[src/rtl/firebird7_in_gate1_secure_scanmux_array_ctrl.sv]
// -----------------------------------------------------------------------------
// firebird7_in_gate1_secure_scanmux_array_ctrl
//
// N-channel secure IJTAG scan-mux with an in-path control register. The
// register holds a select field (low SEL_W bits) and a key field (upper KEY_W
// bits). A new select is taken only when the key field matches KEY on update.
// A wrong key drops the mux back to channel 0, which is the safe path.
//
// Optional feature (macro SECURE_SCANMUX_LOCKOUT_EN): a saturating count of
// failed unlocks. When the count reaches MAX_FAIL the block enters LOCKOUT and
// stays there until ijtag_reset.
//
// Ports:
//   ijtag_tck    clock, rising edge
//   ijtag_reset  synchronous active-high reset
//   ijtag_sel    control register is in the active scan path
//   ijtag_ce     capture enable   (priority ce > se > ue)
//   ijtag_se     shift enable
//   ijtag_ue     update enable
//   ijtag_si     scan in
//   ijtag_so     scan out, sr[0]
//   mux_in       N_CH data chain inputs
//   mux_out      mux_in[sel_q]
//   enable_in    upstream branch enable
//   enable_out   one-hot branch enable for the selected channel
//   unlocked     state is UNLOCKED
//   sel_err      sticky: last accepted update carried an out-of-range select
// -----------------------------------------------------------------------------
module firebird7_in_gate1_secure_scanmux_array_ctrl #(
    parameter int unsigned      N_CH     = 4,
    parameter int unsigned      SEL_W    = $clog2(N_CH),
    parameter int unsigned      KEY_W    = 8,
    parameter logic [KEY_W-1:0] KEY      = 8'hA5,
    parameter int unsigned      MAX_FAIL = 3
) (
    input  logic            ijtag_tck,
    input  logic            ijtag_reset,
    input  logic            ijtag_sel,
    input  logic            ijtag_ce,
    input  logic            ijtag_se,
    input  logic            ijtag_ue,
    input  logic            ijtag_si,
    output logic            ijtag_so,
    input  logic [N_CH-1:0] mux_in,
    output logic            mux_out,
    input  logic            enable_in,
    output logic [N_CH-1:0] enable_out,
    output logic            unlocked,
    output logic            sel_err
);

    localparam int unsigned W = KEY_W + SEL_W;
    // Channel count widened by one bit so "select < N_CH" works when N_CH is a power of two.
    localparam logic [SEL_W:0] NChW = (SEL_W + 1)'(N_CH);

    // Elaboration-time guard on parameter ranges.
    if (N_CH < 2 || KEY_W < 4 || MAX_FAIL < 1) begin : g_param_err
        $error("firebird7 scanmux: N_CH >= 2, KEY_W >= 4 and MAX_FAIL >= 1 required");
    end

    typedef enum logic [1:0] {
        StLocked   = 2'd0,
        StUnlocked = 2'd1,
        StLockout  = 2'd2
    } state_e;

    state_e           state_q;
    logic [W-1:0]     sr_q;
    logic [SEL_W-1:0] sel_q;
    logic             sel_err_q;

    logic [SEL_W-1:0] sel_field;
    logic [KEY_W-1:0] key_field;
    logic [KEY_W-1:0] key_cap;
    logic             key_match;
    logic             sel_in_range;
    logic             lockout;

    assign sel_field    = sr_q[SEL_W-1:0];
    assign key_field    = sr_q[W-1:SEL_W];
    assign key_match    = (key_field == KEY);
    assign sel_in_range = ({1'b0, sel_field} < NChW);
    assign lockout      = (state_q == StLockout);

    // Status word loaded into the key field on capture; the key itself never reads back.
    always_comb begin
        key_cap    = '0;
        key_cap[0] = (state_q == StUnlocked);
        key_cap[1] = sel_err_q;
        key_cap[2] = lockout;
    end

`ifdef SECURE_SCANMUX_LOCKOUT_EN
    localparam int unsigned    CNT_W       = $clog2(MAX_FAIL + 1);
    localparam logic [CNT_W-1:0] MaxFailCnt = CNT_W'(MAX_FAIL);
    localparam logic [CNT_W-1:0] LastTry    = CNT_W'(MAX_FAIL - 1);

    logic [CNT_W-1:0] fail_cnt_q;
`endif

    always_ff @(posedge ijtag_tck) begin
        if (ijtag_reset) begin
            state_q    <= StLocked;
            sr_q       <= '0;
            sel_q      <= '0;
            sel_err_q  <= 1'b0;
`ifdef SECURE_SCANMUX_LOCKOUT_EN
            fail_cnt_q <= '0;
`endif
        end else if (ijtag_sel) begin
            if (ijtag_ce) begin
                sr_q <= {key_cap, sel_q};
            end else if (ijtag_se) begin
                sr_q <= {ijtag_si, sr_q[W-1:1]};
            end else if (ijtag_ue) begin
`ifdef SECURE_SCANMUX_LOCKOUT_EN
                if (!lockout) begin
                    if (key_match) begin
                        fail_cnt_q <= '0;
                        state_q    <= StUnlocked;
                        if (sel_in_range) begin
                            sel_q     <= sel_field;
                            sel_err_q <= 1'b0;
                        end else begin
                            sel_err_q <= 1'b1;
                        end
                    end else if (fail_cnt_q >= LastTry) begin
                        fail_cnt_q <= MaxFailCnt;
                        state_q    <= StLockout;
                        sel_q      <= '0;
                    end else begin
                        fail_cnt_q <= fail_cnt_q + 1'b1;
                        state_q    <= StLocked;
                        sel_q      <= '0;
                    end
                end
`else
                if (key_match) begin
                    state_q <= StUnlocked;
                    if (sel_in_range) begin
                        sel_q     <= sel_field;
                        sel_err_q <= 1'b0;
                    end else begin
                        sel_err_q <= 1'b1;
                    end
                end else begin
                    state_q <= StLocked;
                    sel_q   <= '0;
                end
`endif
            end
        end
    end

    assign ijtag_so = sr_q[0];
    assign unlocked = (state_q == StUnlocked);
    assign sel_err  = sel_err_q;

    // sel_q never leaves [0, N_CH), so the decode is one-hot or zero.
    always_comb begin
        mux_out    = 1'b0;
        enable_out = '0;
        for (int i = 0; i < int'(N_CH); i++) begin
            if (sel_q == SEL_W'(i)) begin
                mux_out       = mux_in[i];
                enable_out[i] = enable_in;
            end
        end
    end

endmodule

[config.mk]
export PLATFORM = ihp-sg13g2
export DESIGN_NAME = firebird7_in_gate1_secure_scanmux_array_ctrl
export DESIGN_NICKNAME = d
export VERILOG_FILES = /design/src/rtl/firebird7_in_gate1_secure_scanmux_array_ctrl.sv
export SDC_FILE = /design/constraint.sdc
export NUM_CORES = 1
export LEC_CHECK = 0
export ABC_CLOCK_PERIOD_IN_PS = 800
export BUFFER_PORTS_ARGS = -buffer_cell sg13g2_buf_2
export CORE_AREA = 20 20 83 86
export DETAILED_ROUTE_END_ITERATION = 10
export DIE_AREA = 0 0 103 106
export PLACE_DENSITY = 0.62
export SYNTH_ARGS = -nofsm -noshare
export SYNTH_HDL_FRONTEND = slang
export SYNTH_SLANG_ARGS = --single-unit
[constraint.sdc]
create_clock -name ijtag_tck -period 0.8 [get_ports ijtag_tck]
set_input_delay 0.16 -clock ijtag_tck [delete_from_list [all_inputs] [get_ports ijtag_tck]]
set_output_delay 0.16 -clock ijtag_tck [all_outputs]
set_load 0.005 [all_outputs]
== After elaboration in Yosys (flattened, before gate mapping) ==
Cells that the tools add are included.
Cells by class
  reduce and logical (&&, ||, !) cells: 4
  muxes and demuxes: 12
  equal/unequal tests: 6
  bitwise gates (word level): 2
Operators with widths (count)
  10-bit 2-to-1 mux: 2
  1-bit 2-to-1 mux: 9
  8-bit equality test (second input constant): 1
  2-bit equality test (second input constant): 3
  2-bit by 1-bit equality test with 1-bit output (second input constant): 2
  4-bit AND reduction: 1
  2-bit logical NOT: 1
  2-bit 2-to-1 mux: 1
  1-bit inverter: 2
  2-bit AND reduction: 1
  2-bit nonzero test: 1
Storage, ports and cells
  register bits: 14
  output and inout bits: 8
  word-level logic and storage cells: 27
  bits of input ports: 12

== Logic depth before layout (Yosys ltp) ==
  word-level depth: 5
  depth in mapped cells: 5
  mapped depth without buffers: 3

== Worst setup path after synthesis ==
Ideal clock, no wire load.
  path type: input to register
  from: input port ijtag_ce
  to: register sr_q[5]
  buffers on the path: 2
  stages on the path: 5
  setup time: 128 ps
  path slack: 28 ps
  data arrival time: 644 ps
  data required time: 672 ps
  cells stage by stage: buf_8 > o21ai_1 > buf_8 > nand2_2 > a21oi_2
On the way
  cells in the longest elaborated chain, start to end: 2
  elaborated cells on any way between the ends: 3
  those cells by class: mux: 1; reduce/logical: 2
Ends and longest elaborated chain
  start: declaration: line 39  | input logic ijtag_ce,
  2-bit nonzero test (no line)
  2-bit AND reduction (no line)
  end signal: assignment: line 112  | sr_q <= {key_cap, sel_q};
  end signal: assignment: line 114  | sr_q <= {ijtag_si, sr_q[W-1:1]};
  end: declaration: line 68  | logic [W-1:0] sr_q;
Several ways; a longest one is shown, not always the timed one.
A chain may end at the register's enable or synchronous reset.

== Worst setup path in the final report ==
  from: register sel_q[1]
  to: output port mux_out
On the way
  cells in the longest elaborated chain, start to end: 5
  elaborated cells on any way between the ends: 8
  those cells by class: eq/ne: 3; mux: 4; reduce/logical: 1
Ends and longest elaborated chain
  start: declaration: line 69  | logic [SEL_W-1:0] sel_q;
  start signal: assignment: line 141  | sel_q <= sel_field;
  2-bit logical NOT: line 164  | if (sel_q == SEL_W'(i)) begin
  1-bit 2-to-1 mux (3 in a row): line 164
  1-bit 2-to-1 mux *: line 164
  end: declaration: line 45  | output logic mux_out,
Mark *: on every way between the ends. The rest lies on a longest branch, timed or not.

==> run summary <==
The Metal2 capacity usage during global routing came out at 0.0851. Setup violations remaining at the end of the flow were counted as 2. The overall fraction of global-route tracks in use is 0.0367. Across the routed clock network, the largest skew measured is 4.55 ps. Share of layout cells above drive strength 1: 0.481. The logs give 2.62 mm for the total routed wirelength and 20 for the number of I/O pins. IR analysis of the VDD net gives a maximum drop of 3.31 mV.

The tools report the fraction of power consumed by combinational cells as 0.102. In this run the power density over the cells is 656 nW/µm². The worst max-slew margin expressed relative to the limit is 0.916, and the final HPWL from detailed placement is 2.16 mm.

In this run the standard cell core region covers 3770 µm². The tools report the warning count from the yosys run as 1. Once detail routing completed, the nets flagged for antenna violations numbered 0. After technology mapping, the gate count stands at 85. After clock tree synthesis, the clock-pin slew on the worst setup and hold paths is 70 ps. STA classifies the critical path startpoint as a flop. The reg-to-reg startpoint was sr_q[2]. The distinct cell type count after synthesis was 23; the least setup slack across all paths after layout was -51.2 ps. The run gives 0 as the number of max-slew violations in the final report.

The run finished, with violations left. The number of buffers inserted by port buffering works out to 18. Setup repair after global routing could not meet its margin everywhere.

STA puts the critical path data arrival time at 690 ps. The register-to-register setup slack was 60 ps. The total overflow left after global routing is 0. Portion of total power attributed to sequential cells: 0.725. The post-synthesis sequential area ratio was 0.424; the length of the first detailed-routing pass in iterations was 4. The area added between synthesis and finish is 24.2%, and the number of cells on the worst reg-to-reg path is 4.

Timing would allow up to 1170 MHz. The flow inserted 0 tap cells. The tools report the max-fanout violation count as 0.

The switching fraction of total power works out to 0.166. The number of antenna violations at the first check in global routing was 0. Counting instances, the worst hold path has a depth of 2.

The worst setup path is captured at a primary output. TritonCTS built the clock tree. Of all nets on the critical path, the largest fanout is 2. The number of levels the H-tree was split into is 1.

Buffers inserted to repair hold after CTS numbered 0. The checks that failed: setup timing. DRC violation count after routing: 0.

0 antenna diodes ended up in the layout. The sink count of the clock tree was 13. At the worst endpoint, the required time is 640 ps. The cell internal power dissipation is 1020 µW, and the count of maximum capacitance violations is 0. The floorplan step defined a die boundary enclosing 10900 µm². The number of rows created at floorplan is 16, and the via count of the first global-routing pass is 779. The most heavily used metal layer in global routing is Metal2.

Counting along the longest clock path gives a buffer depth of 2. The Metal3 demand-to-capacity share in global routing was 0.0645; the overall die height was 106 µm. Post-route fraction of the period consumed by the critical path: 1.06.

The tools report the capture point of the worst reg-to-reg path as sel_q[1]. The kind of path behind the tightest hold check is in2reg. From left edge to right edge, the die measures 103 µm. The global routing usage on Metal4 was 0. For the post-placement setup slack, the log shows -27.0 ps. The cell sitting at the root of the clock tree is a sg13g2_buf_2. Kind of critical path: reg2out. The run gives 0.173 as the share of total power in the clock network. For the final hold violation count, the log shows 0. The number of storage elements in the synthesis netlist is 13, and the initial detailed-routing violation count is 11. The analysis attributes to cell leakage a power of 0.126 µW. In this run the mean area of a mapped cell was 17.7 µm². For the finished layout, the period the worst path requires is 851 ps.

The routed wire length per instance was 20.3 µm. The congestion estimate from routability-driven global placement came to 0.527. Using the TritonRoute via totals, the vias-per-cell ratio works out to 5.22. The slew at the pin with the worst max-slew slack is 212 ps, and the final-stage net count is 142. In this run the cell area measured after placement is 1740 µm². The power spent charging and discharging nets came out at 203 µW. The finished cells cover 1870 µm².

Entering global routing, the biggest net connects 9 pins. The path with the worst hold slack has its endpoint at sr_q[1]. Summing every instance area after synthesis gives 1500 µm². The logs give 0.398 for the effective utilization at floorplan and 3 for the number of buffers created by CTS.

The wire length of the first global-routing pass came out at 4.49 mm. The total via count after detailed routing is 673. The clock latency at the later pin of the worst-skew pair is 170 ps. The worst hold path begins at ijtag_reset.
==> cell usage after synthesis (all sizes together) <==
library cell   n  area share
nor2b         14       0.085
dfrbpq        13        0.42
nand4         10       0.072
nand2          9       0.060
a21oi          7       0.068
o21ai          7       0.042
buf            6       0.077
nor2           5       0.031
mux2           3       0.040
nor3           3       0.033
and2           1      0.0060
and3           1      0.0085
inv            1      0.0036
mux4           1       0.025
or2            1      0.0060
or3            1      0.0085
tiehi          1      0.0048
tielo          1      0.0048
==> power by group through the flow <==
stage	logic, µW	clock network (µW)	registers [µW]
after floorplan	91.1	0	904
after global placement	120	0	905
after detailed placement	122	0	905
after CTS	123	219	885
after global routing	137	248	883
final	125	212	887
==> worst max-delay path, stage by stage, from the launching register on <==
cell and delay, ps:
sg13g2_dfrbpq_2 220, sg13g2_mux4_1 220, sg13g2_buf_2 80
==> kinds of logic (layout without fill, tap and decap cells) <==
| logic type | count (synthesis) | after routing | share of synthesized area |
|---|---|---|---|
| flip-flops | 13 | 13 | 0.424 |
| other | 2 | 14 | 0.00966 |
| AND/OR/NAND/NOR | 45 | 45 | 0.310 |
| buffers and inverters | 7 | 39 | 0.0809 |
| multiplexers | 4 | 4 | 0.0652 |
| AO/OA/AOI/OAI | 14 | 14 | 0.110 |
==> metal layers <==
layer / routed length [µm] / vias up
Metal5: 0 / -
Metal4: 10 / 0
Metal3: 1310 / 2
Metal2: 1300 / 292
Metal1: - / 379
==> cell type report <==
cell class / count / area, µm²
clock inverter: 1 / 5.44
sequential: 13 / 644
clock buffer: 3 / 27.2
multi-input combinational: 63 / 755
timing repair buffer: 34 / 327
tie: 14 / 102
inverter: 1 / 5.44
fill: 235 / 1910
==> through the flow <==
| stage | total power, µW | utilization | hold slack (ps) | setup TNS, ps | std cells |
|---|---|---|---|---|---|
| finish | 1220 | 0.494 | 175 | -66.3 | 129 |
| global route | 1270 | 0.494 | 164 | -277 | 129 |
| CTS | 1230 | 0.477 | 172 | -126 | 126 |
| detailed placement | 1030 | 0.462 | 300 | -73.7 | 120 |
| global placement | 1020 | 0.462 | 301 | -10.7 | 120 |
| floorplan | 995 | - | 275 | 0 | 97 |
==> how the worst max path moves through the flow <==
stage | end | from | slack (ps)
3_3_place_gp | sr_q[0] | ijtag_ce | -7
3_5_place_dp | sr_q[1] | ijtag_ce | -30
6_report | mux_out | sel_q[1] | -50
2_1_floorplan | sr_q[5] | ijtag_ce | 30
4_1_cts | enable_out[3] | sel_q[1] | -50
5_1_grt | mux_out | sel_q[1] | -90
==> cells in the final DEF (no fill, tap or decap), drive strengths merged <==
cell type,synthesis,routed
buf,6,37
nor2b,14,14
tiehi,1,13
dfrbpq,13,13
nand4,10,10
nand2,9,9
o21ai,7,7
a21oi,7,7
nor2,5,5
mux2,3,3
nor3,3,3
inv,1,2
and3,1,1
mux4,1,1
and2,1,1
or2,1,1
or3,1,1
tielo,1,1
==> flip-flops by register name, indices dropped and copies added, names as in the netlist <==
signal / count
sel_q: 2
sr_q: 10
state_q: 1
==> repair_timing <==
item / 4_1_cts / 5_1_grt
gates resized for setup: 4 / 10
pin swaps: 1 / 5
setup buffers: 2 / 3
gates cloned: 0 / 0
endpoints found under the setup margin: 8 / 8
No activity file was read; power rests on OpenSTA's default activity.
